[config.mk]
export PLATFORM = asap7
export DESIGN_NAME = load_wb_unit
export DESIGN_NICKNAME = d
export VERILOG_FILES = /design/src/rtl/load_wb_unit_pkg.sv /design/src/rtl/load_wb_unit_load_extend.sv /design/src/rtl/load_wb_unit.sv
export SDC_FILE = /design/constraint.sdc
export NUM_CORES = 1
export LEC_CHECK = 0
export ABC_CLOCK_PERIOD_IN_PS = 275
export BUFFER_PORTS_ARGS = -buffer_cell BUFx2_ASAP7_75t_R
export CAP_MARGIN = 20
export CELL_PAD_IN_SITES_DETAIL_PLACEMENT = 1
export CELL_PAD_IN_SITES_GLOBAL_PLACEMENT = 2
export CORE_MARGIN = 1
export CORE_UTILIZATION = 33
export CORNER = BC
export CTS_CLUSTER_DIAMETER = 30
export CTS_CLUSTER_SIZE = 8
export DETAILED_ROUTE_END_ITERATION = 8
export PLACE_DENSITY_LB_ADDON = 0.1
export SLEW_MARGIN = 20
export SYNTH_ARGS = -nofsm -noshare
export SYNTH_HDL_FRONTEND = slang
export SYNTH_SLANG_ARGS = --single-unit
[constraint.sdc]
# times in ps, capacitances in fF
create_clock -name clk -period 275 [get_ports clk]
set_clock_uncertainty 10 [all_clocks]
set_input_delay 27.5 -clock clk [delete_from_list [all_inputs] [get_ports clk]]
set_output_delay 27.5 -clock clk [all_outputs]
set_load 0.5 [all_outputs]
[src/rtl/load_wb_unit_pkg.sv]
`default_nettype none
// ============================================================================
// Module      : load_wb_unit_pkg
// Description : Shared load funct3 codes, write-back FSM encoding, AXI
//               constants and the load alignment helper.
// Revision    : 1.0 - initial release
// ============================================================================
package load_wb_unit_pkg;

  // RISC-V load funct3 codes; 3'b111 is unused by the ISA and treated as LD
  localparam logic [2:0] c_F3_LB     = 3'b000;
  localparam logic [2:0] c_F3_LH     = 3'b001;
  localparam logic [2:0] c_F3_LW     = 3'b010;
  localparam logic [2:0] c_F3_LD     = 3'b011;
  localparam logic [2:0] c_F3_LBU    = 3'b100;
  localparam logic [2:0] c_F3_LHU    = 3'b101;
  localparam logic [2:0] c_F3_LWU    = 3'b110;
  localparam logic [2:0] c_F3_LD_ALT = 3'b111;

  // Write-back FSM encoding
  typedef enum logic [1:0] {
    ST_IDLE = 2'd0,
    ST_AR   = 2'd1,
    ST_R    = 2'd2,
    ST_WB   = 2'd3
  } state_t;

  // AXI4 constants
  localparam logic [2:0] c_AXI_SIZE_8B    = 3'b011;
  localparam logic [1:0] c_AXI_BURST_INCR = 2'b01;
  localparam logic [1:0] c_AXI_RESP_OKAY   = 2'b00;
  localparam logic [1:0] c_AXI_RESP_EXOKAY = 2'b01;
  localparam logic [1:0] c_AXI_RESP_SLVERR = 2'b10;
  localparam logic [1:0] c_AXI_RESP_DECERR = 2'b11;

  // A load is misaligned when its natural size does not divide the offset
  function automatic logic is_misaligned(input logic [2:0] f3, input logic [2:0] off);
    logic r;
    case (f3)
      c_F3_LH, c_F3_LHU:     r = off[0];
      c_F3_LW, c_F3_LWU:     r = |off[1:0];
      c_F3_LD, c_F3_LD_ALT:  r = |off;
      default:               r = 1'b0;
    endcase
    return r;
  endfunction

endpackage
`default_nettype wire

[src/rtl/load_wb_unit_load_extend.sv]
`default_nettype none
// ============================================================================
// Module      : load_extend
// Description : Selects the addressed bytes of a doubleword bus beat and
//               sign/zero-extends them according to the load funct3.
// Revision    : 1.0 - initial release
// ============================================================================
module load_extend
  import load_wb_unit_pkg::*;
#(
  parameter int XLEN = 64
) (
  input  logic [XLEN-1:0] i_data,
  input  logic [2:0]      i_offset,
  input  logic [2:0]      i_funct3,
  output logic [XLEN-1:0] o_data
);

  logic [XLEN-1:0] w_shifted;

  // Bring the addressed byte down to bit 0
  assign w_shifted = i_data >> {i_offset, 3'b000};

  // Extend the selected field; LD and the unused 3'b111 code pass through
  always_comb begin
    o_data = w_shifted;
    case (i_funct3)
      c_F3_LB:  o_data = {{(XLEN-8){w_shifted[7]}},   w_shifted[7:0]};
      c_F3_LH:  o_data = {{(XLEN-16){w_shifted[15]}}, w_shifted[15:0]};
      c_F3_LW:  o_data = {{(XLEN-32){w_shifted[31]}}, w_shifted[31:0]};
      c_F3_LBU: o_data = {{(XLEN-8){1'b0}},           w_shifted[7:0]};
      c_F3_LHU: o_data = {{(XLEN-16){1'b0}},          w_shifted[15:0]};
      c_F3_LWU: o_data = {{(XLEN-32){1'b0}},          w_shifted[31:0]};
      default:  o_data = w_shifted;
    endcase
  end

endmodule
`default_nettype wire

[src/rtl/load_wb_unit.sv]
`default_nettype none
// ============================================================================
// Module      : load_wb_unit
// Description : Write-back stage. Forwards ALU results combinationally and
//               runs single-beat AXI4 reads for loads while stalling the core.
//               Optional macro LOAD_RESP_CHECK_EN: SLVERR/DECERR responses
//               raise load_fault and suppress the register write.
// Revision    : 1.0 - initial release
// ============================================================================
module load_wb_unit
  import load_wb_unit_pkg::*;
#(
  parameter int         XLEN   = 64,
  parameter int         ADDR_W = 64,
  parameter logic [3:0] AXI_ID = 4'd0
) (
  input  logic              clk,
  input  logic              rst,
  input  logic              load_valid,
  input  logic [ADDR_W-1:0] load_addr,
  input  logic [2:0]        load_funct3,
  input  logic [4:0]        load_rd,
  input  logic              alu_wb_valid,
  input  logic [4:0]        alu_rd,
  input  logic [XLEN-1:0]   alu_data,
  output logic              stall,
  output logic              reg_write_ena,
  output logic [4:0]        write_addr,
  output logic [XLEN-1:0]   write_data,
  output logic              load_misalign,
  output logic              load_fault,
  output logic [ADDR_W-1:0] araddr,
  output logic              arvalid,
  input  logic              arready,
  output logic [3:0]        arid,
  output logic [7:0]        arlen,
  output logic [2:0]        arsize,
  output logic [1:0]        arburst,
  input  logic [XLEN-1:0]   rdata,
  input  logic [1:0]        rresp,
  input  logic              rlast,
  input  logic              rvalid,
  output logic              rready
);

  state_t            r_state;
  state_t            w_next;
  logic [ADDR_W-1:0] r_addr;
  logic [2:0]        r_funct3;
  logic [4:0]        r_rd;
  logic [XLEN-1:0]   r_data;
  logic [1:0]        r_resp;
  logic              w_misaligned;
  logic              w_accept;
  logic              w_resp_err;
  logic [XLEN-1:0]   w_ext;
  logic              w_unused;

  assign w_misaligned = is_misaligned(load_funct3, load_addr[2:0]);

`ifdef LOAD_RESP_CHECK_EN
  assign w_resp_err = (r_resp == c_AXI_RESP_SLVERR) || (r_resp == c_AXI_RESP_DECERR);
`else
  assign w_resp_err = 1'b0;
`endif

  // rlast is redundant with arlen=0; r_resp is only consulted with the check enabled
  assign w_unused = ^{rlast, r_resp};

  // Constant AR fields; everything reads 0 while reset is asserted
  assign araddr  = {r_addr[ADDR_W-1:3], 3'b000};
  assign arid    = rst ? AXI_ID           : 4'd0;
  assign arlen   = 8'd0;
  assign arsize  = rst ? c_AXI_SIZE_8B    : 3'b000;
  assign arburst = rst ? c_AXI_BURST_INCR : 2'b00;

  load_extend #(.XLEN(XLEN)) u_load_extend (
    .i_data   (r_data),
    .i_offset (r_addr[2:0]),
    .i_funct3 (r_funct3),
    .o_data   (w_ext)
  );

  // State register plus load context latched at accept and beat capture
  always_ff @(posedge clk or negedge rst) begin
    if (!rst) begin
      r_state  <= ST_IDLE;
      r_addr   <= '0;
      r_funct3 <= 3'b000;
      r_rd     <= 5'd0;
      r_data   <= '0;
      r_resp   <= 2'b00;
    end else begin
      r_state <= w_next;
      if (w_accept) begin
        r_addr   <= load_addr;
        r_funct3 <= load_funct3;
        r_rd     <= load_rd;
      end
      if (r_state == ST_R && rvalid) begin
        r_data <= rdata;
        r_resp <= rresp;
      end
    end
  end

  // Next state and all handshake/write-port outputs; reset forces them low
  always_comb begin
    w_next        = r_state;
    w_accept      = 1'b0;
    stall         = 1'b0;
    reg_write_ena = 1'b0;
    write_addr    = 5'd0;
    write_data    = '0;
    load_misalign = 1'b0;
    load_fault    = 1'b0;
    arvalid       = 1'b0;
    rready        = 1'b0;
    if (rst) begin
      case (r_state)
        ST_IDLE: begin
          if (load_valid && w_misaligned) begin
            load_misalign = 1'b1;
          end else if (load_valid) begin
            stall    = 1'b1;
            w_accept = 1'b1;
            w_next   = ST_AR;
          end else begin
            reg_write_ena = alu_wb_valid && (alu_rd != 5'd0);
            write_addr    = alu_rd;
            write_data    = alu_data;
          end
        end
        ST_AR: begin
          stall   = 1'b1;
          arvalid = 1'b1;
          if (arready) w_next = ST_R;
        end
        ST_R: begin
          stall  = 1'b1;
          rready = 1'b1;
          if (rvalid) w_next = ST_WB;
        end
        default: begin
          reg_write_ena = (r_rd != 5'd0) && !w_resp_err;
          load_fault    = w_resp_err;
          write_addr    = r_rd;
          write_data    = w_ext;
          w_next        = ST_IDLE;
        end
      endcase
    end
  end

endmodule
`default_nettype wire

After elaboration in Yosys (flattened, before gate mapping)
Cells that the tools add are included.

storage, ports and cells
  bits in registers = 138
  input bits = 214
  output and inout bits = 156
  word-level logic and storage cells = 71

operators by class
  eq/ne operators = 17
  shifts and indexed selects = 1
  muxes and demuxes = 34
  reduce and logical (&&, ||, !) cells = 14

operator list
  operator              count
  $pmux W64 S6          1
  $mux W64              3
  $pmux W64 S2          1
  $shr A64 B6 Y64       1
  $eq A3 B3 Y1 const B  6
  $mux W1               16
  $mux W5               3
  $mux W2               5
  $pmux W5 S2           1
  $reduce_bool A5 Y1    2
  $reduce_or A2 Y1      5
  $eq A3 B2 Y1 const B  3
  $ne A2 B2 Y1 const B  4
  $eq A3 B1 Y1 const B  2
  $pmux W2 S3           1
  $reduce_and A5 Y1     1
  $pmux W1 S2           2
  $logic_and A1 B1 Y1   3
  $logic_not A3 Y1      1
  $pmux W1 S3           1
  $reduce_or A3 Y1      1
  $eq A2 B1 Y1 const B  1
  $eq A2 B2 Y1 const B  1
  $logic_not A2 Y1      1

Longest topological paths before layout
Gate-level depths: netlist of the first run.

  word-level depth = 7
  depth in mapped cells = 9
  mapped depth without buffers = 5

Cells and area by module
A second synthesis of the first run with hierarchy kept.

unflattened totals
  cell total of the unflattened synthesis = 1290
  area total of the unflattened synthesis = 151.661 um^2

by module, submodules not included
  module        instances  cells each  area each (um^2)
  load_wb_unit  1          859         109.919
  load_extend   1          431         41.743

Least setup slack after synthesis of the first run
OpenSTA, ideal clock, no wires.

  path type = register -> output
  from = reg r_addr[0]
  to = out write_data[38]
  arrival = 197.9 ps
  required time = 237.5 ps
  slack = 39.6 ps
  cell stages (with the launch flop) = 8
  cells stage by stage = DFFASRHQNx1 > AND2x2 > AO21x1 > AOI22x1 > AO33x2 > BUFx6f > BUFx12f > OA31x2

on the way
  cells in the longest elaborated chain, start to end = 4

RTL lines
  element                 RTL line                        text
  from (decl)             load_wb_unit.sv:48              logic [ADDR_W-1:0] r_addr;
  from (signal assigned)  load_wb_unit.sv:96              r_addr <= load_addr;
  $shr A64 B6 Y64         load_wb_unit_load_extend.sv:22  assign w_shifted = i_data >> {i_offset, 3'b000};
  $pmux W64 S6            load_wb_unit_load_extend.sv:27  case (i_funct3)
  $pmux W64 S2            load_wb_unit.sv:120             case (r_state)
  $mux W64                load_wb_unit.sv:119             if (rst) begin
  to (decl)               load_wb_unit.sv:29              output logic [XLEN-1:0] write_data,

Every way passes these cells.

Worst setup path in the final report of the first run
  from = reg r_addr[1]
  to = out write_data[19]

The elaborated chain is that of the path after synthesis.

==> qor.yml, run 1 <==
placement:
  place_area_um2: 179
  gp_congestion: 0.599
  port_buffers: 348
  dp_slack_ps: -3.12
  post-dp-hpwl_um: 4030
setup_path:
  r2r_end: "r_data[1]"
  cp_slowest_cell: "DFFASRHQNx1"
  crit_path_end_kind: "output port"
  crit_fanout: 22
  required_ps: 238
  r2r-start: "r_state[1]"
  cp_slowest_stage_delay_ps: 42
  crit_buf_inv: 3
  ff2ff_setup_slack_ps: 19
  crit_chain: "BUFx10 -> NAND2x1 -> OA21x2 -> AO221x1 -> AO33x2 -> BUFx6f -> OA211x2 -> BUFx2"
  critical_path_class: "reg -> out"
  cp_top_family: "compound AO/OA/AOI/OAI gates"
  start_kind: "flop"
  crit_arrival_ps: 295
  reg2reg_depth: 7
power:
  totalPowerFinal_uw: 7500
  comb_power_share_pct: 63.0
  irDropWorstVdd_mv: 8.98
  p_int_uw: 4610
  clkPwrFrac_pct: 13.8
  p_seq_share_pct: 23.3
  switching_share_pct: 38.6
  p_per_area_nw_per_um2: 34300
  power_switching_uw: 2890
  leakagePower_uw: 0.120
cells_and_area:
  seqCellArea_um2: 52.3
  post-route-util_pct: 48.7
  mostFrequentLayoutCells: "BUFx2 (769), AO21x1 (243), NOR2x1 (150)"
  post-route-cell-area_um2: 219
  areaGrowthSynthToFinish_pct: 45.2
  final_layout_size_suffix_gt1_share_pct: 53.2
  fillCellCount: 3394
  layout_commonest_cell: "BUFx2"
  diodes: 0
  fin_nets: 2261
  multi_input_area_um2: 78.0
clock_network:
  cts_buffer_depth: 2
  numClockSinks: 138
  root_buffer: "BUFx8"
  cts_buffers: 17
  htreeDepth: 4
  cts_tree: "built"
  clk_pin_slew_ps: 11
  clk_latency_ps: 66
timing:
  layout_setup_ws_ps: -58.0
  setup_viol: 64
  tightest_slew_ps: 117
  finalHoldViolations: 1
  whs_ps: -0.129
  rsz0062_at_grt: "true"
  layout_min_cycle_time_ps: 333
  finalCritPeriodShare_pct: 121
  relSlewSlack_pct: 63.4
  max_freq_mhz: 3000
  slew_viol_final: 0
die:
  dieArea_um2: 546
  start_util_pct: 33.5
  die_w_um: 23.4
  io_pins: 370
  core_area_um2: 449
  rows: 78
  fp.dieH_um: 23.4
logic_synthesis:
  yosys.area_share.simple_pct: 17.3
  async_flop_share_pct: 100
  synth-compound-area-share_pct: 33.9
  synth_comb_area_leader: "compound AO/OA/AOI/OAI gates"
  syn_inst: 1225
  syn_area_per_cell_um2: 0.123
  synth_top_flop_cell: "DFFASRHQNx1"
  netlist_area_um2: 151
  synth_top_area_share_pct: 34.7
  yosysWarnings: 1
  yosysSeqAreaShare_pct: 34.7
  synthAdderAreaFrac_pct: 0
  synth_top_cell_by_area: "DFFASRHQNx1"
  synth.distinct_cells: 38
  synth-xor-area-share_pct: 0.107
  synthTopCellsByArea: "DFFASRHQNx1 (35%), AO21x1 (15%), NOR2x1 (8.7%), OA211x2 (8.7%), BUFx2 (7.8%)"
  synth_seq_cells: 138
detailed_routing:
  vias: 15200
  via_per_inst: 6.86
  drc: 0
  wire_per_inst_um: 2.45
  ant_nets: 0
  drt_iter0_drc: 363
  totalWireLength_um: 5430
  dr.pass1.iters: 4
grt:
  grt_max_degree: 56
  grt_util_all_layers_pct: 11.6
  grt-ovfl-total: 0
  grt_pass1_wl_um: 7850
  grt_pass1_vias: 13900
flow_run:
  max-cap-violations: 0
min_path:
  whs_path_depth: 4
  holdPathEnd: "r_state[0]"
  hp-start: "load_valid"
  worstHoldPathType: "in -> reg"
outcome:
  violations: "negative hold slack, negative setup slack"
  status: "finished, violations left"
flip-flops by register name, indices dropped and copies added (netlist names):
signal and count:
r_addr 64, r_data 64, r_rd 5, r_funct3 3, r_state 2
cell type report:
class / instances / area share, %
clock buffer: 22 / 2.83
inverter: 121 / 2.45
clock inverter: 9 / 0.347
tie: 156 / 3.12
tap: 156 / 2.08
sequential: 138 / 23.9
multi-input combinational: 773 / 35.7
timing repair buffer: 840 / 29.6
kinds of logic after synthesis:
| family | count (synthesis) |
|---|---|
| flops | 138 |
| compound gates | 480 |
| xor+xnor | 1 |
| buf+inv | 312 |
| other cells | 2 |
| simple gates | 292 |
Yosys cell counts, types with 3 or more instances:
master	instances
AND2x2	42
AND3x1	13
AND5x1	3
AO211x2	3
AO21x1	250
AO222x2	5
AO22x1	6
AO32x1	57
BUFx12f	5
BUFx2	162
BUFx3	16
BUFx4f	3
BUFx6f	5
DFFASRHQNx1	138
INVx1	119
NAND2x1	50
NAND2x2	5
NOR2x1	150
OA211x2	112
OA21x2	19
OA31x2	16
OAI21x1	4
OR3x1	23
power by group through the flow:
stage	combinational (uW)	clock (uW)	sequential, uW
after floorplan	3360	0	1670
after global placement	3980	0	1760
after detailed placement	4000	0	1760
final	4720	1030	1750
after global routing	4920	1070	1770
after CTS	4550	1050	1740
worst reg2reg max path, delay by kind of cell (launching register included):
| kind | cells | stage delay, ps |
|---|---|---|
| buf+inv | 4 | 106 |
| flops | 1 | 54 |
| simple gates | 2 | 56 |
| compound gates | 1 | 18 |
metal layers:
| layer | global-route usage, % | up-vias | routed length (um) | part of all wire [%] |
|---|---|---|---|---|
| M4 | 4.18 | 187 | 531 | 9.8 |
| M2 | 27.8 | 8392 | 2210 | 41 |
| M5 | 3.11 | 0 | 200 | 3.7 |
| M7 | 0 | - | 0 | 0 |
| M1 | - | 5665 | - | - |
| M3 | 22.1 | 950 | 2480 | 46 |
| M6 | 0 | 0 | 0 | 0 |
repair_timing:
action | CTS | global route
setup buffers | 3 | 1
gates cloned | 2 | 2
endpoints found under the setup margin | 64 | 64
pin swaps | 5 | 1
hold buffers | 360 | 61
gates resized for setup | 22 | 14
endpoints found under the hold margin | 174 | 44
worst max-delay path by stage:
stage | depth (start not counted) | slack, ps | endpoint | from
after floorplan | 7 | 40 | write_data[38] | r_addr[0]
after global placement | 7 | -2 | write_data[30] | r_addr[0]
after detailed placement | 7 | -3 | write_data[25] | r_addr[0]
after CTS | 9 | -42 | write_data[48] | r_addr[1]
after global routing | 8 | -65 | write_data[23] | r_addr[1]
final | 8 | -58 | write_data[19] | r_addr[1]
through the flow:
stage / std cells / TNS, ps
2_1_floorplan: 1379 / 0
3_3_place_gp: 1756 / -7.43
3_5_place_dp: 1756 / -17.2
4_1_cts: 2151 / -2455
5_1_grt: 2215 / -3728
6_report: 2215 / -3301
Note: power is estimated with default switching activity, not from simulation.
==> run 2: changes to the inputs <==
--- a/config.mk
+++ b/config.mk
@@ -16,7 +16,7 @@
 export CTS_CLUSTER_DIAMETER = 30
 export CTS_CLUSTER_SIZE = 8
 export DETAILED_ROUTE_END_ITERATION = 8
-export PLACE_DENSITY_LB_ADDON = 0.1
+export PLACE_DENSITY = 0.9
 export SLEW_MARGIN = 20
 export SYNTH_ARGS = -nofsm -noshare
 export SYNTH_HDL_FRONTEND = slang
==> run 2 against run 1 <==
Against the previous run:
- the flow still finishes with violations (negative hold slack, negative setup slack)
- power increased by 3.0%
- global-route usage increased by 0.52 points
- non-clock buffer count decreased by 4
- maximum frequency increased by 0.17%
- die area unchanged
- clock power about the same
- clock-buffer cell count decreased by 1
- critical endpoint is now write_data[30]
- largest power group unchanged
==> qor.yml, run 2 (synthesis results as in run 1) <==
power:
  p_per_area_nw_per_um2: 34900  # +1.8%
  irDropWorstVdd_mv: 10.8  # +20%
  leakagePower_uw: 0.123  # +3.1%
cells_and_area:
  mostFrequentLayoutCells: "BUFx2 (708), AO21x1 (243), NOR2x1 (150)"
  areaGrowthSynthToFinish_pct: 46.9
  largestRegisters: "r_addr: 64 flops, r_data: 64 flops, r_rd: 5 flops"
  fin_nets: 2257  # -0.18%
  post-route-cell-area_um2: 221  # +1.2%
  post-route-util_pct: 49.2  # +0.57 points
  diodes: 0  # unchanged
  layout_commonest_cell: "BUFx2"
  fillCellCount: 3321  # -2.2%
  final_layout_size_suffix_gt1_share_pct: 53.4  # +0.17 points
setup_path:
  reg2reg_depth: 7  # unchanged
  start_kind: "flop"
  startpoint: "r_addr[1]"
  crit_path_end_kind: "output port"
  endpoint: "write_data[30]"
  r2r-start: "r_state[1]"
  r2r_end: "r_data[48]"
  critical_path_class: "reg -> out"
  ff2ff_setup_slack_ps: 11  # -8 ps
  crit_fanout: 9  # -59%
  required_ps: 238  # about the same
  crit_arrival_ps: 295  # about the same
die:
  die_w_um: 23.4  # unchanged
  rows: 78  # unchanged
  fp.dieH_um: 23.4  # unchanged
  core_area_um2: 449  # unchanged
  start_util_pct: 33.5  # unchanged
  dieArea_um2: 546  # unchanged
  io_pins: 370  # unchanged
timing:
  setup_viol: 64  # unchanged
  tightest_slew_ps: 113  # -3.77 ps
  max_freq_mhz: 3010  # +0.17%
  slew_viol_final: 0  # unchanged
  layout_min_cycle_time_ps: 332  # -0.578 ps
  whs_ps: -1.12  # -0.993 ps
  finalCritPeriodShare_pct: 121  # -0.21 points
  relSlewSlack_pct: 64.5  # +1.2 points
  rsz0062_at_grt: "true"
  layout_setup_ws_ps: -57.4  # +0.578 ps
  finalHoldViolations: 1  # unchanged
grt:
  grt-ovfl-total: 0  # unchanged
  grt_pass1_wl_um: 8150  # +3.8%
  grt_pass1_vias: 14500  # +4.5%
  grt_util_all_layers_pct: 12.2  # +0.52 points
  grt_max_degree: 60  # +7.1%
detailed_routing:
  ant_nets: 0  # unchanged
  drt_iter0_drc: 557  # +53%
  routed.top_layer: "M5"
  wl_m4_um: 620  # +17%
  dr.pass1.iters: 4  # unchanged
  drc: 0  # unchanged
  wire_per_inst_um: 2.60  # +6.2%
  vias: 15400  # +1.3%
  dr_wl_m3_um: 2750  # +11%
  via_per_inst: 6.96  # +1.4%
  totalWireLength_um: 5750  # +6.0%
  m2_length_um: 2090  # -5.5%
clock_network:
  clk_pin_slew_ps: 12  # +2 ps
  cts_buffers: 17  # unchanged
  root_buffer: "BUFx8"
  numClockSinks: 138  # unchanged
  cts_buffer_depth: 2  # unchanged
  clk_latency_ps: 63  # -3 ps
  cts_tree: "built"
  htreeDepth: 4  # unchanged
placement:
  post-dp-hpwl_um: 3960  # -1.6%
  gp_congestion: 0.595  # -0.63%
  port_buffers: 348  # unchanged
  place_area_um2: 178  # -0.54%
outcome:
  status: "finished, violations left"
  violations: "negative hold slack, negative setup slack"
min_path:
  worstHoldPathType: "in -> reg"
flow_run:
  max-cap-violations: 0  # unchanged
[run 2: changes by cell type in the layout (fill, tap and decap cells not counted), sizes merged]
| cell | delta |
|---|---|
| CKINVDC | +1 |
| INV | +1 |
| BUF | -5 |
[run 2: power by group]
part           internal [uW]  switching, uW
registers               1330            449
logic                   2750           2170
clock network            629            392
[run 2: critical path: stages, from the launching register on]
cell         delay [ps]
DFFASRHQNx1          48
BUFx10               24
OA21x2               22
AO221x1              25
AO33x2               40
BUFx6f               20
AO222x2              30
BUFx3                13
[run 2: final cells by class]
cell class / count / area, um^2 / share of cell area (%)
tap: 156 / 4.55 / 2.06
multi-input combinational: 773 / 78.4 / 35.5
sequential: 138 / 52.3 / 23.7
timing repair buffer: 836 / 66.6 / 30.1
tie: 156 / 6.82 / 3.09
inverter: 121 / 5.34 / 2.41
clock inverter: 11 / 1.25 / 0.567
clock buffer: 21 / 5.80 / 2.62
[run 2: repair_timing]
action                                 CTS  global route
pin swaps                               10            18
setup endpoints to repair               71            71
cloned                                  10             3
setup buffers                           10             4
endpoints found under the hold margin  191            19
resized for setup                       93            26
hold buffers                           360            52
[run 2: worst min-delay path by stage]
| stage | from | to | cells past startpoint |
|---|---|---|---|
| finish | load_addr[7] | r_addr[7] | 6 |
| global route | load_addr[7] | r_addr[7] | 6 |
| CTS | rdata[56] | r_data[56] | 2 |
| detailed placement | rst | r_data[15] | 1 |
| global placement | rst | r_data[15] | 1 |
| floorplan | rst | r_addr[0] | 0 |
[run 2: layer usage]
| layer | vias to the layer above | GRT usage [%] |
|---|---|---|
| M1 | 5658 | - |
| M2 | 8343 | 27.6 |
| M3 | 1113 | 24.4 |
| M4 | 271 | 3.52 |
| M5 | 0 | 3.95 |
| M6 | 0 | 0 |
| M7 | - | 0 |
[run 2: through the flow]
stage          instances  TNS (ps)  total power (uW)  setup WS, ps
3_5_place_dp        1743         0              5710          7.48
6_report            2212     -3201              7720         -57.4
3_3_place_gp        1743         0              5670          7.59
5_1_grt             2212     -3764              7960         -65.2
4_1_cts             2154     -2692              7490         -47.6
2_1_floorplan       1379         0              5040          39.6
